===== config.mk =====
export PLATFORM = asap7
export DESIGN_NAME = cva6_l2_tlb_lookup_ctrl
export DESIGN_NICKNAME = d
export VERILOG_FILES = /design/src/rtl/cva6_l2_tlb_lookup_ctrl_pkg.sv /design/src/rtl/cva6_rr_arb2.sv /design/src/rtl/cva6_l2_tlb_lookup_ctrl.sv
export SDC_FILE = /design/constraint.sdc
export NUM_CORES = 1
export LEC_CHECK = 0
export BUFFER_PORTS_ARGS = -buffer_cell BUFx2_ASAP7_75t_R
export CORE_MARGIN = 1.2
export CORE_UTILIZATION = 43
export CORNER = TC
export DETAILED_ROUTE_END_ITERATION = 8
export PLACE_DENSITY = 0.85
export SYNTH_ARGS = -nofsm -noshare
export SYNTH_HDL_FRONTEND = slang
export SYNTH_SLANG_ARGS = --single-unit

===== constraint.sdc =====
# times in ps, capacitances in fF
create_clock -name clk_i -period 251 [get_ports clk_i]
set_clock_uncertainty 5 [all_clocks]
set_input_delay 12.55 -clock clk_i [delete_from_list [all_inputs] [get_ports clk_i]]
set_output_delay 12.55 -clock clk_i [all_outputs]
set_load 1 [all_outputs]

===== src/rtl/cva6_l2_tlb_lookup_ctrl_pkg.sv =====
// Shared MMU types for the L2 TLB lookup controller: FSM states, requester ID
// and the registered response bundle.
package cva6_l2_tlb_lookup_ctrl_pkg;

  localparam int unsigned L2_ENTRY_W = 128;

  typedef enum logic [2:0] {
    IDLE,
    LOOKUP,
    WAIT_WALK_ACK,
    WALK,
    RESP
  } l2_lookup_state_e;

  typedef enum logic {
    REQ_I = 1'b0,
    REQ_D = 1'b1
  } l2_req_id_e;

  typedef struct packed {
    logic [L2_ENTRY_W-1:0] entry;
    logic                  err;
    logic                  from_l2;
    logic                  is_d;
  } l2_lookup_resp_t;

endpackage


===== src/rtl/cva6_rr_arb2.sv =====
// Two-way round-robin arbiter. The last-granted pointer only moves on a real
// grant, so gated-off cycles never skew fairness.
module cva6_rr_arb2
  import cva6_l2_tlb_lookup_ctrl_pkg::*;
(
  input  logic       clk,
  input  logic       rst,
  input  logic [1:0] req,
  input  logic       en,
  output logic [1:0] gnt,
  output l2_req_id_e gnt_id
);

  l2_req_id_e last;

  always_comb begin
    gnt_id = REQ_I;
    // D wins if it is alone, or on contention when I was served last
    if (req[1] && (!req[0] || last == REQ_I)) gnt_id = REQ_D;
    gnt[1] = en && req[1] && (gnt_id == REQ_D);
    gnt[0] = en && req[0] && (gnt_id == REQ_I);
  end

  always_ff @(posedge clk) begin
    if (rst)       last <= REQ_I;
    else if (|gnt) last <= gnt_id;
  end

endmodule


===== src/rtl/cva6_l2_tlb_lookup_ctrl.sv =====
// Serialises L1 ITLB/DTLB misses onto the shared L2 TLB, falls back to the
// PTW on an L2 miss, and squashes work on flush.
module cva6_l2_tlb_lookup_ctrl
  import cva6_l2_tlb_lookup_ctrl_pkg::*;
#(
  parameter int unsigned VADDR_W = 39,
  parameter int unsigned ENTRY_W = L2_ENTRY_W,
  parameter int unsigned ASID_W  = 16
) (
  input  logic               clk_i,
  input  logic               rst_i,
  input  logic               flush_i,
  input  logic               itlb_req_i,
  input  logic [VADDR_W-1:0] itlb_vaddr_i,
  output logic               itlb_gnt_o,
  input  logic               dtlb_req_i,
  input  logic [VADDR_W-1:0] dtlb_vaddr_i,
  output logic               dtlb_gnt_o,
  input  logic [ASID_W-1:0]  asid_i,
  output logic               l2_access_o,
  output logic [VADDR_W-1:0] l2_vaddr_o,
  output logic [ASID_W-1:0]  l2_asid_o,
  input  logic               l2_hit_i,
  input  logic [ENTRY_W-1:0] l2_entry_i,
  input  logic               l2_flushing_i,
  output logic               ptw_req_o,
  output logic [VADDR_W-1:0] ptw_vaddr_o,
  input  logic               ptw_ack_i,
  input  logic               ptw_done_i,
  input  logic [ENTRY_W-1:0] ptw_entry_i,
  input  logic               ptw_err_i,
  output logic               resp_valid_o,
  output logic               resp_is_d_o,
  output logic [ENTRY_W-1:0] resp_entry_o,
  output logic               resp_err_o,
  output logic               resp_from_l2_o,
  output logic               busy_o
);

  l2_lookup_state_e state, state_next;
  l2_lookup_resp_t  resp_q;
  l2_req_id_e       id_q, arb_id;
  logic [VADDR_W-1:0] vaddr_q, gnt_vaddr;
  logic [1:0]       arb_gnt;
  logic             granted, kill;

  cva6_rr_arb2 u_arb (
    .clk    (clk_i),
    .rst    (rst_i),
    .req    ({dtlb_req_i, itlb_req_i}),
    .en     (state == IDLE && !flush_i && !l2_flushing_i),
    .gnt    (arb_gnt),
    .gnt_id (arb_id)
  );

  assign granted   = |arb_gnt;
  assign gnt_vaddr = (arb_id == REQ_D) ? dtlb_vaddr_i : itlb_vaddr_i;

  always_ff @(posedge clk_i) begin
    if (rst_i) state <= IDLE;
    else       state <= state_next;
  end

  always_comb begin
    state_next = state;
    case (state)
      IDLE:          if (granted) state_next = LOOKUP;
      LOOKUP:        if (flush_i)       state_next = IDLE;
                     else if (l2_hit_i) state_next = RESP;
                     else               state_next = WAIT_WALK_ACK;
      // An ack racing a flush means the PTW owns a walk; follow it and kill the result
      WAIT_WALK_ACK: if (ptw_ack_i)    state_next = WALK;
                     else if (flush_i) state_next = IDLE;
      WALK:          if (ptw_done_i) state_next = (kill || flush_i) ? IDLE : RESP;
      RESP:          state_next = IDLE;
      default:       state_next = IDLE;
    endcase
  end

  always_comb begin
    itlb_gnt_o     = arb_gnt[0];
    dtlb_gnt_o     = arb_gnt[1];
    l2_access_o    = granted;
    l2_vaddr_o     = granted ? gnt_vaddr : '0;
    l2_asid_o      = granted ? asid_i : '0;
    ptw_req_o      = (state == WAIT_WALK_ACK);
    ptw_vaddr_o    = (state == WAIT_WALK_ACK) ? vaddr_q : '0;
    resp_valid_o   = (state == RESP);
    resp_is_d_o    = resp_valid_o && resp_q.is_d;
    resp_err_o     = resp_valid_o && resp_q.err;
    resp_from_l2_o = resp_valid_o && resp_q.from_l2;
    resp_entry_o   = resp_valid_o ? resp_q.entry[ENTRY_W-1:0] : '0;
    busy_o         = (state != IDLE);
  end

  // The ASID only matters on the lookup strobe, so it is not kept afterwards
  always_ff @(posedge clk_i) begin
    if (rst_i) begin
      vaddr_q <= '0;
      id_q    <= REQ_I;
      resp_q  <= '0;
      kill    <= 1'b0;
    end else begin
      if (granted) begin
        vaddr_q <= gnt_vaddr;
        id_q    <= arb_id;
      end
      if (state == LOOKUP && !flush_i && l2_hit_i)
        resp_q <= '{entry: L2_ENTRY_W'(l2_entry_i), err: 1'b0, from_l2: 1'b1,
                    is_d: (id_q == REQ_D)};
      if (state == WALK && ptw_done_i && !kill && !flush_i)
        resp_q <= '{entry: L2_ENTRY_W'(ptw_entry_i), err: ptw_err_i, from_l2: 1'b0,
                    is_d: (id_q == REQ_D)};
      if (state == WAIT_WALK_ACK && ptw_ack_i && flush_i)
        kill <= 1'b1;
      else if (state == WALK) begin
        if (ptw_done_i)   kill <= 1'b0;
        else if (flush_i) kill <= 1'b1;
      end
    end
  end

endmodule

===== asap7_excerpts/config.mk =====
# From asap7/config.mk (excerpt)
# The design's config.mk overrides what is set with ?=.
export DONT_USE_CELLS          = *x1p*_ASAP7* *xp*_ASAP7*
export DONT_USE_CELLS          += SDF* ICG*
export IO_PLACER_H             ?= M4
export IO_PLACER_V             ?= M5
export MIN_ROUTING_LAYER       ?= M2
export MIN_CLK_ROUTING_LAYER   ?= M4
export MAX_ROUTING_LAYER       ?= M7

===== asap7_excerpts/tech.lef =====
# From asap7/lef/asap7_tech_1x_201209.lef (excerpt)
LAYER M1
  TYPE ROUTING ;
  DIRECTION VERTICAL ;
  PITCH 0.036 ;
  WIDTH 0.018 ;
END M1
LAYER M2
  TYPE ROUTING ;
  DIRECTION HORIZONTAL ;
  WIDTH 0.018 ;
  PITCH 0.045 0.036 ;
END M2
LAYER M3
  TYPE ROUTING ;
  DIRECTION VERTICAL ;
  PITCH 0.036 ;
  WIDTH 0.018 ;
END M3
LAYER M4
  TYPE ROUTING ;
  DIRECTION HORIZONTAL ;
  PITCH 0.048 ;
  WIDTH 0.024 ;
END M4
LAYER M5
  TYPE ROUTING ;
  DIRECTION VERTICAL ;
  PITCH 0.048 ;
  WIDTH 0.024 ;
END M5
LAYER M6
  TYPE ROUTING ;
  DIRECTION HORIZONTAL ;
  PITCH 0.064 ;
  WIDTH 0.032 ;
END M6
LAYER M7
  TYPE ROUTING ;
  DIRECTION VERTICAL ;
  PITCH 0.064 ;
  WIDTH 0.032 ;
  TYPE ROUTING ;
  DIRECTION VERTICAL ;
END M7
# From asap7/lef/asap7sc7p5t_28_R_1x_220121a.lef (excerpt)
SITE asap7sc7p5t
  CLASS CORE ;
  SIZE 0.054 BY 0.270 ;
END asap7sc7p5t

===== asap7_excerpts/setRC.tcl =====
# From asap7/setRC.tcl (excerpt)
# Resistance in kohm and capacitance in fF, per um of wire. Final timing uses extracted values instead.
set_layer_rc -layer M2 -resistance 4.62311E-02 -capacitance 1.84542E-01
set_layer_rc -layer M3 -resistance 3.63251E-02 -capacitance 1.53955E-01
set_layer_rc -layer M4 -resistance 2.03083E-02 -capacitance 1.89434E-01
set_layer_rc -layer M5 -resistance 1.93005E-02 -capacitance 1.71593E-01
set_layer_rc -layer M6 -resistance 1.18619E-02 -capacitance 1.76146E-01
set_layer_rc -layer M7 -resistance 1.25311E-02 -capacitance 1.47030E-01
set_wire_rc -signal -resistance 3.23151E-02 -capacitance 1.73323E-01
set_wire_rc -clock -resistance 5.13971E-02 -capacitance 1.44549E-01

===== asap7_excerpts/cells.lib =====
/* Excerpt of the cell library that the flow read, with its values unchanged. Cells: for some kinds
   of gate, the type with the most total area after synthesis. It also covers part of the worst
   setup path after synthesis. Delay tables are given for some arcs of that path, cut to the rows
   and columns near its slews and loads. Where several tables fit an arc's edges, the slowest sets
   its delay; tables that set no delay on this path are left out. Further tables are examples, with
   their first few index points only. Units and nominal conditions, the same in each file, are given
   once. Other cells, attributes and tables are omitted. */
/* asap7/lib/NLDM/asap7sc7p5t_AO_RVT_TT_nldm_211120.lib.gz */
library (asap7sc7p5t_AO_RVT_TT_nldm_211120) {
  delay_model : table_lookup;
  capacitive_load_unit (1,ff);
  leakage_power_unit : "1pW";
  time_unit : "1ps";
  voltage_unit : "1V";
  nom_temperature : 25;
  nom_voltage : 0.7;
  operating_conditions (PVT_0P7V_25C) {
    process : 1;
    temperature : 25;
    voltage : 0.7;
  }
  cell (AO32x1_ASAP7_75t_R) {
    area : 0.11664;
    leakage_power () {
      value : 118.948;
    }
    pin (Y) {
      direction : output;
      function : "(A1 * A2 * A3) + (B1 * B2)";
    }
    pin (A1) {
      direction : input;
      capacitance : 0.502399;
      rise_capacitance : 0.498511;
      fall_capacitance : 0.502399;
    }
    pin (A2) {
      direction : input;
      capacitance : 0.416872;
      rise_capacitance : 0.416872;
      fall_capacitance : 0.413182;
    }
    pin (A3) {
      direction : input;
      capacitance : 0.465327;
      rise_capacitance : 0.465327;
      fall_capacitance : 0.461051;
    }
    pin (B1) {
      direction : input;
      capacitance : 0.443051;
      rise_capacitance : 0.443051;
      fall_capacitance : 0.443037;
    }
    pin (B2) {
      direction : input;
      capacitance : 0.401133;
      rise_capacitance : 0.401133;
      fall_capacitance : 0.395474;
    }
  }
}
/* asap7/lib/NLDM/asap7sc7p5t_INVBUF_RVT_TT_nldm_220122.lib.gz */
library (asap7sc7p5t_INVBUF_RVT_TT_nldm_211120) {
  lu_table_template (delay_template_7x7_x1) {
    variable_1 : input_net_transition;
    variable_2 : total_output_net_capacitance;
  }
  cell (BUFx2_ASAP7_75t_R) {
    area : 0.0729;
    leakage_power () {
      value : 136.426;
    }
    pin (Y) {
      direction : output;
      function : "A";
    }
    pin (A) {
      direction : input;
      capacitance : 0.534279;
      rise_capacitance : 0.534279;
      fall_capacitance : 0.53423;
    }
  }
  cell (BUFx6f_ASAP7_75t_R) {
    area : 0.1458;
    pin (Y) {
      direction : output;
      function : "A";
      timing () {
        related_pin : "A";
        timing_sense : positive_unate;
        timing_type : combinational;
        cell_fall (delay_template_7x7_x1) {
          index_1 ("10, 20");
          index_2 ("5.76, 11.52, 23.04");
          values ( \
            "19.9362, 23.7036, 30.4251", \
            "23.4789, 27.2467, 33.9522" \
          );
        }
      }
    }
    pin (A) {
      direction : input;
      capacitance : 1.20287;
      rise_capacitance : 1.20169;
      fall_capacitance : 1.20287;
    }
  }
  cell (INVx3_ASAP7_75t_R) {
    area : 0.0729;
    pin (Y) {
      direction : output;
      function : "!A";
      timing () {
        related_pin : "A";
        timing_sense : negative_unate;
        timing_type : combinational;
        cell_fall (delay_template_7x7_x1) {
          index_1 ("5, 10, 20, 40");
          index_2 ("1.44, 2.88");
          values ( \
            "5.02483, 6.60537", \
            "6.43062, 8.34563", \
            "8.38607, 10.9878", \
            "10.9016, 14.5221" \
          );
        }
      }
    }
    pin (A) {
      direction : input;
      capacitance : 1.76686;
      rise_capacitance : 1.76574;
      fall_capacitance : 1.76686;
    }
  }
}
/* asap7/lib/NLDM/asap7sc7p5t_OA_RVT_TT_nldm_211120.lib.gz */
library (asap7sc7p5t_OA_RVT_TT_nldm_211120) {
  lu_table_template (delay_template_7x7_x1) {
    variable_1 : input_net_transition;
    variable_2 : total_output_net_capacitance;
  }
  cell (OA211x2_ASAP7_75t_R) {
    area : 0.11664;
    leakage_power () {
      value : 158.446;
    }
    pin (Y) {
      direction : output;
      function : "(A1 * B * C) + (A2 * B * C)";
      timing () {
        related_pin : "B";
        timing_sense : positive_unate;
        timing_type : combinational;
        when : "(A1 * !A2 * C)";
        cell_rise (delay_template_7x7_x1) {
          index_1 ("5, 10, 20, 40");
          index_2 ("1.44, 2.88");
          values ( \
            "26.8818, 31.0281", \
            "28.1596, 32.3016", \
            "30.5514, 34.6914", \
            "35.2752, 39.3389" \
          );
        }
      }
    }
    pin (A1) {
      direction : input;
      capacitance : 0.488092;
      rise_capacitance : 0.483123;
      fall_capacitance : 0.488092;
    }
    pin (A2) {
      direction : input;
      capacitance : 0.516908;
      rise_capacitance : 0.516651;
      fall_capacitance : 0.516908;
    }
    pin (B) {
      direction : input;
      capacitance : 0.393812;
      rise_capacitance : 0.393812;
      fall_capacitance : 0.387549;
    }
    pin (C) {
      direction : input;
      capacitance : 0.404454;
      rise_capacitance : 0.404454;
      fall_capacitance : 0.395856;
    }
  }
}
/* asap7/lib/NLDM/asap7sc7p5t_SEQ_RVT_TT_nldm_220123.lib */
library (asap7sc7p5t_SEQ_RVT_TT_nldm_220123) {
  power_lut_template (passive_power_template_7x1) {
    variable_1 : input_transition_time;
  }
  cell (DFFHQNx1_ASAP7_75t_R) {
    area : 0.2916;
    leakage_power () {
      value : 229.737;
    }
    pin (QN) {
      direction : output;
      function : "IQN";
    }
    pin (CLK) {
      direction : input;
      capacitance : 0.474736;
      rise_capacitance : 0.474467;
      fall_capacitance : 0.474736;
      internal_power () {
        when : "(!D * !QN)";
        fall_power (passive_power_template_7x1) {
          index_1 ("5, 10");
          values ( \
            "0.573837, 0.570405" \
          );
        }
      }
    }
    pin (D) {
      direction : input;
      capacitance : 0.558822;
      rise_capacitance : 0.558822;
      fall_capacitance : 0.555706;
    }
    ff (IQN,IQNN) {
      clocked_on : "CLK";
      next_state : "!D";
    }
  }
}
/* asap7/lib/NLDM/asap7sc7p5t_SIMPLE_RVT_TT_nldm_211120.lib.gz */
library (asap7sc7p5t_SIMPLE_RVT_TT_nldm_211120) {
  lu_table_template (delay_template_7x7_x1) {
    variable_1 : input_net_transition;
    variable_2 : total_output_net_capacitance;
  }
  cell (NOR2x1_ASAP7_75t_R) {
    area : 0.08748;
    leakage_power () {
      value : 82.0628;
    }
    pin (Y) {
      direction : output;
      function : "(!A * !B)";
    }
    pin (A) {
      direction : input;
      capacitance : 1.00136;
      rise_capacitance : 0.963743;
      fall_capacitance : 1.00136;
    }
    pin (B) {
      direction : input;
      capacitance : 1.01718;
      rise_capacitance : 1.01718;
      fall_capacitance : 1.01471;
    }
  }
  cell (OR3x1_ASAP7_75t_R) {
    area : 0.08748;
    pin (Y) {
      direction : output;
      function : "(A) + (B) + (C)";
      timing () {
        related_pin : "A";
        timing_sense : positive_unate;
        timing_type : combinational;
        cell_fall (delay_template_7x7_x1) {
          index_1 ("5, 10");
          index_2 ("0.72, 1.44, 2.88");
          values ( \
            "25.7458, 29.3404, 35.2803", \
            "26.7856, 30.3813, 36.3023" \
          );
        }
      }
    }
    pin (A) {
      direction : input;
      capacitance : 0.591509;
      rise_capacitance : 0.591509;
      fall_capacitance : 0.589412;
    }
    pin (B) {
      direction : input;
      capacitance : 0.553062;
      rise_capacitance : 0.541743;
      fall_capacitance : 0.553062;
    }
    pin (C) {
      direction : input;
      capacitance : 0.553348;
      rise_capacitance : 0.540973;
      fall_capacitance : 0.553348;
    }
  }
}

Cells and area after synthesis, for the excerpt's cell types
Cells by type
  DFFHQNx1: number 175, total area 51.030 µm²
  AO32x1: number 258, total area 30.093 µm²
  NOR2x1: number 303, total area 26.506 µm²
  OA211x2: number 80, total area 9.331 µm²
  BUFx2: number 127, total area 9.258 µm²
  BUFx6f: number 17, total area 2.479 µm²
  OR3x1: number 5, total area 0.437 µm²
  INVx3: number 2, total area 0.146 µm²
  other types (18): number 188, total area 17.336 µm²
  total: number 1155, total area 146.616 µm²

Worst setup path after synthesis, arc by arc
OpenSTA, ideal clock, no wires.
Start of the path
  path kind: register to register
  launch clock arrival: 0.0 ps
Arcs
  DFFHQNx1: arc CLK -> QN, edges rise -> rise, input slew 0.0 ps, load 1.00 fF, arc delay 47.1 ps
  BUFx4f: arc A -> Y, edges rise -> rise, input slew 20.6 ps, load 6.32 fF, arc delay 25.5 ps
  AND3x4: arc A -> Y, edges rise -> rise, input slew 18.0 ps, load 2.89 fF, arc delay 29.1 ps
  INVx3: arc A -> Y, edges rise -> fall, input slew 14.5 ps, load 2.18 fF, arc delay 8.4 ps
  OR3x1: arc A -> Y, edges fall -> fall, input slew 8.7 ps, load 1.20 fF, arc delay 28.9 ps
  BUFx6f: arc A -> Y, edges fall -> fall, input slew 15.2 ps, load 7.07 fF, arc delay 22.6 ps
  BUFx3: arc A -> Y, edges fall -> fall, input slew 12.8 ps, load 9.90 fF, arc delay 30.1 ps
  NAND2x1: arc B -> Y, edges fall -> rise, input slew 26.5 ps, load 0.39 fF, arc delay 13.0 ps
  OA211x2: arc B -> Y, edges rise -> rise, input slew 15.5 ps, load 0.56 fF, arc delay 26.9 ps
At the end point
  data arrival time: 231.8 ps
  required time: 225.9 ps
  setup slack: -5.9 ps

==> flow_metrics.env <==
export IMPL_synth_compound_area_frac=0.3010
export IMPL_diodes=0
export IMPL_vdd_ir_drop_max_mv=4.891
export IMPL_rsz0062_at_grt="true"
export IMPL_drtIter0Drc=765
export IMPL_post_synth_top_count_cell="NOR2x1"
export IMPL_grt_pass1_vias=16823
export IMPL_wirelength_mm=9.983
export IMPL_final_area_sq_um=305.9
export IMPL_first_pass_iters=5
export IMPL_h_tree_depth=4
export IMPL_synthSimpleGateAreaFrac=0.2550
export IMPL_cp_arrival_ps=347
export IMPL_crit_type="reg -> out"
export IMPL_violations="negative hold slack, negative setup slack"
export IMPL_status="finished with violations"
export IMPL_yosys_area_top_type="DFFHQNx1"
export IMPL_fin_nets=3019
export IMPL_fmax_ghz=2.739
export IMPL_synth_comb_area_leader="compound AO/OA/AOI/OAI gates"
export IMPL_start_util=0.4401
export IMPL_netlist_area_sq_um=146.6
export IMPL_m2_length_mm=2.292
export IMPL_dpl_cell_area_sq_um=190.1
export IMPL_die_h_um=20.87
export IMPL_clkSinkCount=175
export IMPL_fp_dieW_um=20.87
export IMPL_setup_viol=406
export IMPL_ys_types=26
export IMPL_synthFlopType="DFFHQNx1"
export IMPL_syn_nets=1515
export IMPL_dieArea_sq_um=435.3
export IMPL_maxSlewHeadroom=0.5424
export IMPL_hpwl_mm=3.758
export IMPL_synthTopCellsByCount="NOR2x1 (303), AO32x1 (258), DFFHQNx1 (175), BUFx2 (127), OA211x2 (80)"
export IMPL_grt_usage=0.1765
export IMPL_max_cap_violations=0
export IMPL_final_core_util=0.9184
export IMPL_via_per_inst=8.319
export IMPL_ys_top_cells_by_area="DFFHQNx1 (35%), AO32x1 (21%), NOR2x1 (18%)"
export IMPL_syn_inst=1155
export IMPL_hold_viol=13
export IMPL_rr_endpoint="resp_q[67]"
export IMPL_cts_tree="built"
export IMPL_rows=67
export IMPL_final_setup_worst_slack_ps=-114.0
export IMPL_synth_warnings=1
export IMPL_ant_nets=0
export IMPL_synth_xor_area_share=0
export IMPL_reg2reg_slack_ps=-86
export IMPL_report_final_slew_viol_count=0
export IMPL_wl_m4_mm=1.992
export IMPL_end_kind="output port"
export IMPL_worstSkewPairLatency_ps=89
export IMPL_r2r_start="state[1]"
export IMPL_grt_pass1_wl_mm=9.716
export IMPL_fin_hold_ws_ps=-4.764
export IMPL_min_period_over_period=1.454
export IMPL_grt_max_degree=88
export IMPL_via_count=23343
export IMPL_async_reset_ff_frac=0
export IMPL_period_needed_ps=365.0
export IMPL_cp_startpoint="state[1]"
export IMPL_synth_top_area_share=0.3481
export IMPL_start_kind="flop"
export IMPL_p_total_uw=2798
export IMPL_drt_wirelength_per_cell_um=3.558
export IMPL_grt_overflow=0
export IMPL_cts_made_buffers=17
export IMPL_gp_congestion=0.6143
export IMPL_fp_coreArea_sq_um=333.1
export IMPL_hp_class="in -> reg"
export IMPL_io_buffers=590
export IMPL_p_per_area_nw_per_um2=9146
export IMPL_clkSlewWorstSetupHoldPaths_ps=20
export IMPL_critPathCapture="l2_asid_o[2]"
export IMPL_wl_m3_mm=4.560
export IMPL_cts_buffer_depth=2
export IMPL_drc=0
export IMPL_layout_drive_gt1_share=0.7537
export IMPL_ios=591
export IMPL_total_leakage_power_uw=0.3668
export IMPL_worst_slew_pin_transition_ps=146.4
export IMPL_cts_root_buf="BUFx4"
export IMPL_yosysSeqAreaShare=0.3481
export IMPL_crit_fanout=7
export IMPL_rr_worst_depth=9
export IMPL_synth_adder_area_share=0
export IMPL_area_growth_pct=108.7
export IMPL_avgSynthCellArea_sq_um=0.1269
export IMPL_cp_required_ps=233
export IMPL_ys_ff_latch=175
[report_power, final]
part | total, uW | leakage, uW | switching, uW | internal, uW
registers | 956 | 0.0385 | 60.5 | 896
clock network | 871 | 0.00949 | 372 | 499
logic | 971 | 0.319 | 409 | 562
[critical path, stage by stage, from the launching register on]
cell	delay (ps)
DFFHQNx1	63
BUFx3	24
AND3x4	28
INVx3	8
OR3x2	45
INVx5	22
BUFx12f	23
AND2x4	22
BUFx6f	15
[worst min-delay path by stage]
stage / endpoint / from / cells past startpoint / slack (ps)
after floorplan: resp_q[2] / ptw_err_i / 2 / 31
after global placement: resp_q[74] / l2_entry_i[71] / 3 / 48
after detailed placement: resp_q[21] / l2_entry_i[18] / 3 / 49
after CTS: resp_q[32] / ptw_entry_i[29] / 3 / -43
after global routing: resp_q[51] / ptw_entry_i[48] / 5 / -7
final: resp_q[5] / ptw_entry_i[2] / 5 / -5
[per-stage QoR]
| stage | std cells | setup TNS, ps | setup WS, ps |
|---|---|---|---|
| 4_1_cts | 2257 | -27073 | -99.65 |
| 6_report | 2806 | -34910 | -114.0 |
| 3_3_place_gp | 1802 | -5017 | -29.88 |
| 5_1_grt | 2806 | -36453 | -118.7 |
| 2_1_floorplan | 1155 | -430.8 | -3.346 |
| 3_5_place_dp | 1802 | -5903 | -34.63 |
[routing by layer]
| layer | up-vias | GRT usage | share of wire |
|---|---|---|---|
| M1 | 7326 | - | - |
| M2 | 11118 | 0.3366 | 0.23 |
| M3 | 3832 | 0.3597 | 0.46 |
| M4 | 1027 | 0.08771 | 0.20 |
| M5 | 32 | 0.07890 | 0.11 |
| M6 | 8 | 0.0001443 | 0.0018 |
| M7 | - | 0.001299 | 0.0012 |
[layout make-up]
cell class | count | area [sq um]
Timing Repair Buffer | 1641 | 149.4
Multi-Input combinational cell | 807 | 93.94
Timing Repair inverter | 1 | 0.08748
Tap cell | 134 | 3.907
Inverter | 16 | 1.006
Sequential cell | 175 | 51.03
Clock buffer | 26 | 5.788
Clock inverter | 6 | 0.7873
Fill cell | 657 | 27.18
[registers in the layout, summed over array words and instances, names as in the netlist]
name     flops
kill         1
id_q         1
vaddr_q     39
state        3
resp_q     131
[logic make-up (layout without fill, tap and decap cells)]
family                 Yosys count  after routing
AND/OR/NAND/NOR                420            420
AO/OA/AOI/OAI                  387            387
flip-flops                     175            175
buffers and inverters          173           1690
[cells in the final DEF (no fill, tap or decap), drive strengths merged]
master | netlist | layout
OR2 | 2 | 2
AND2 | 56 | 56
NAND2 | 40 | 40
OA21 | 3 | 3
BUF | 157 | 1667
OA211 | 80 | 80
OR3 | 5 | 5
OR5 | 2 | 2
CKINVDC | 0 | 1
OR4 | 1 | 1
NOR2 | 303 | 303
AND4 | 3 | 3
AO21 | 40 | 40
OAI21 | 2 | 2
INV | 16 | 22
AO32 | 258 | 258
DFFHQN | 175 | 175
AO221 | 1 | 1
AOI211 | 3 | 3
AND3 | 8 | 8
[repair_timing]
item,CTS,global route
setup buffers,24,34
hold buffers,378,468
resized for setup,476,317
pin swaps,10,72
setup endpoints to repair,404,405
hold endpoints to repair,173,132
gates cloned,23,53
No activity file was read; power rests on OpenSTA's default activity.
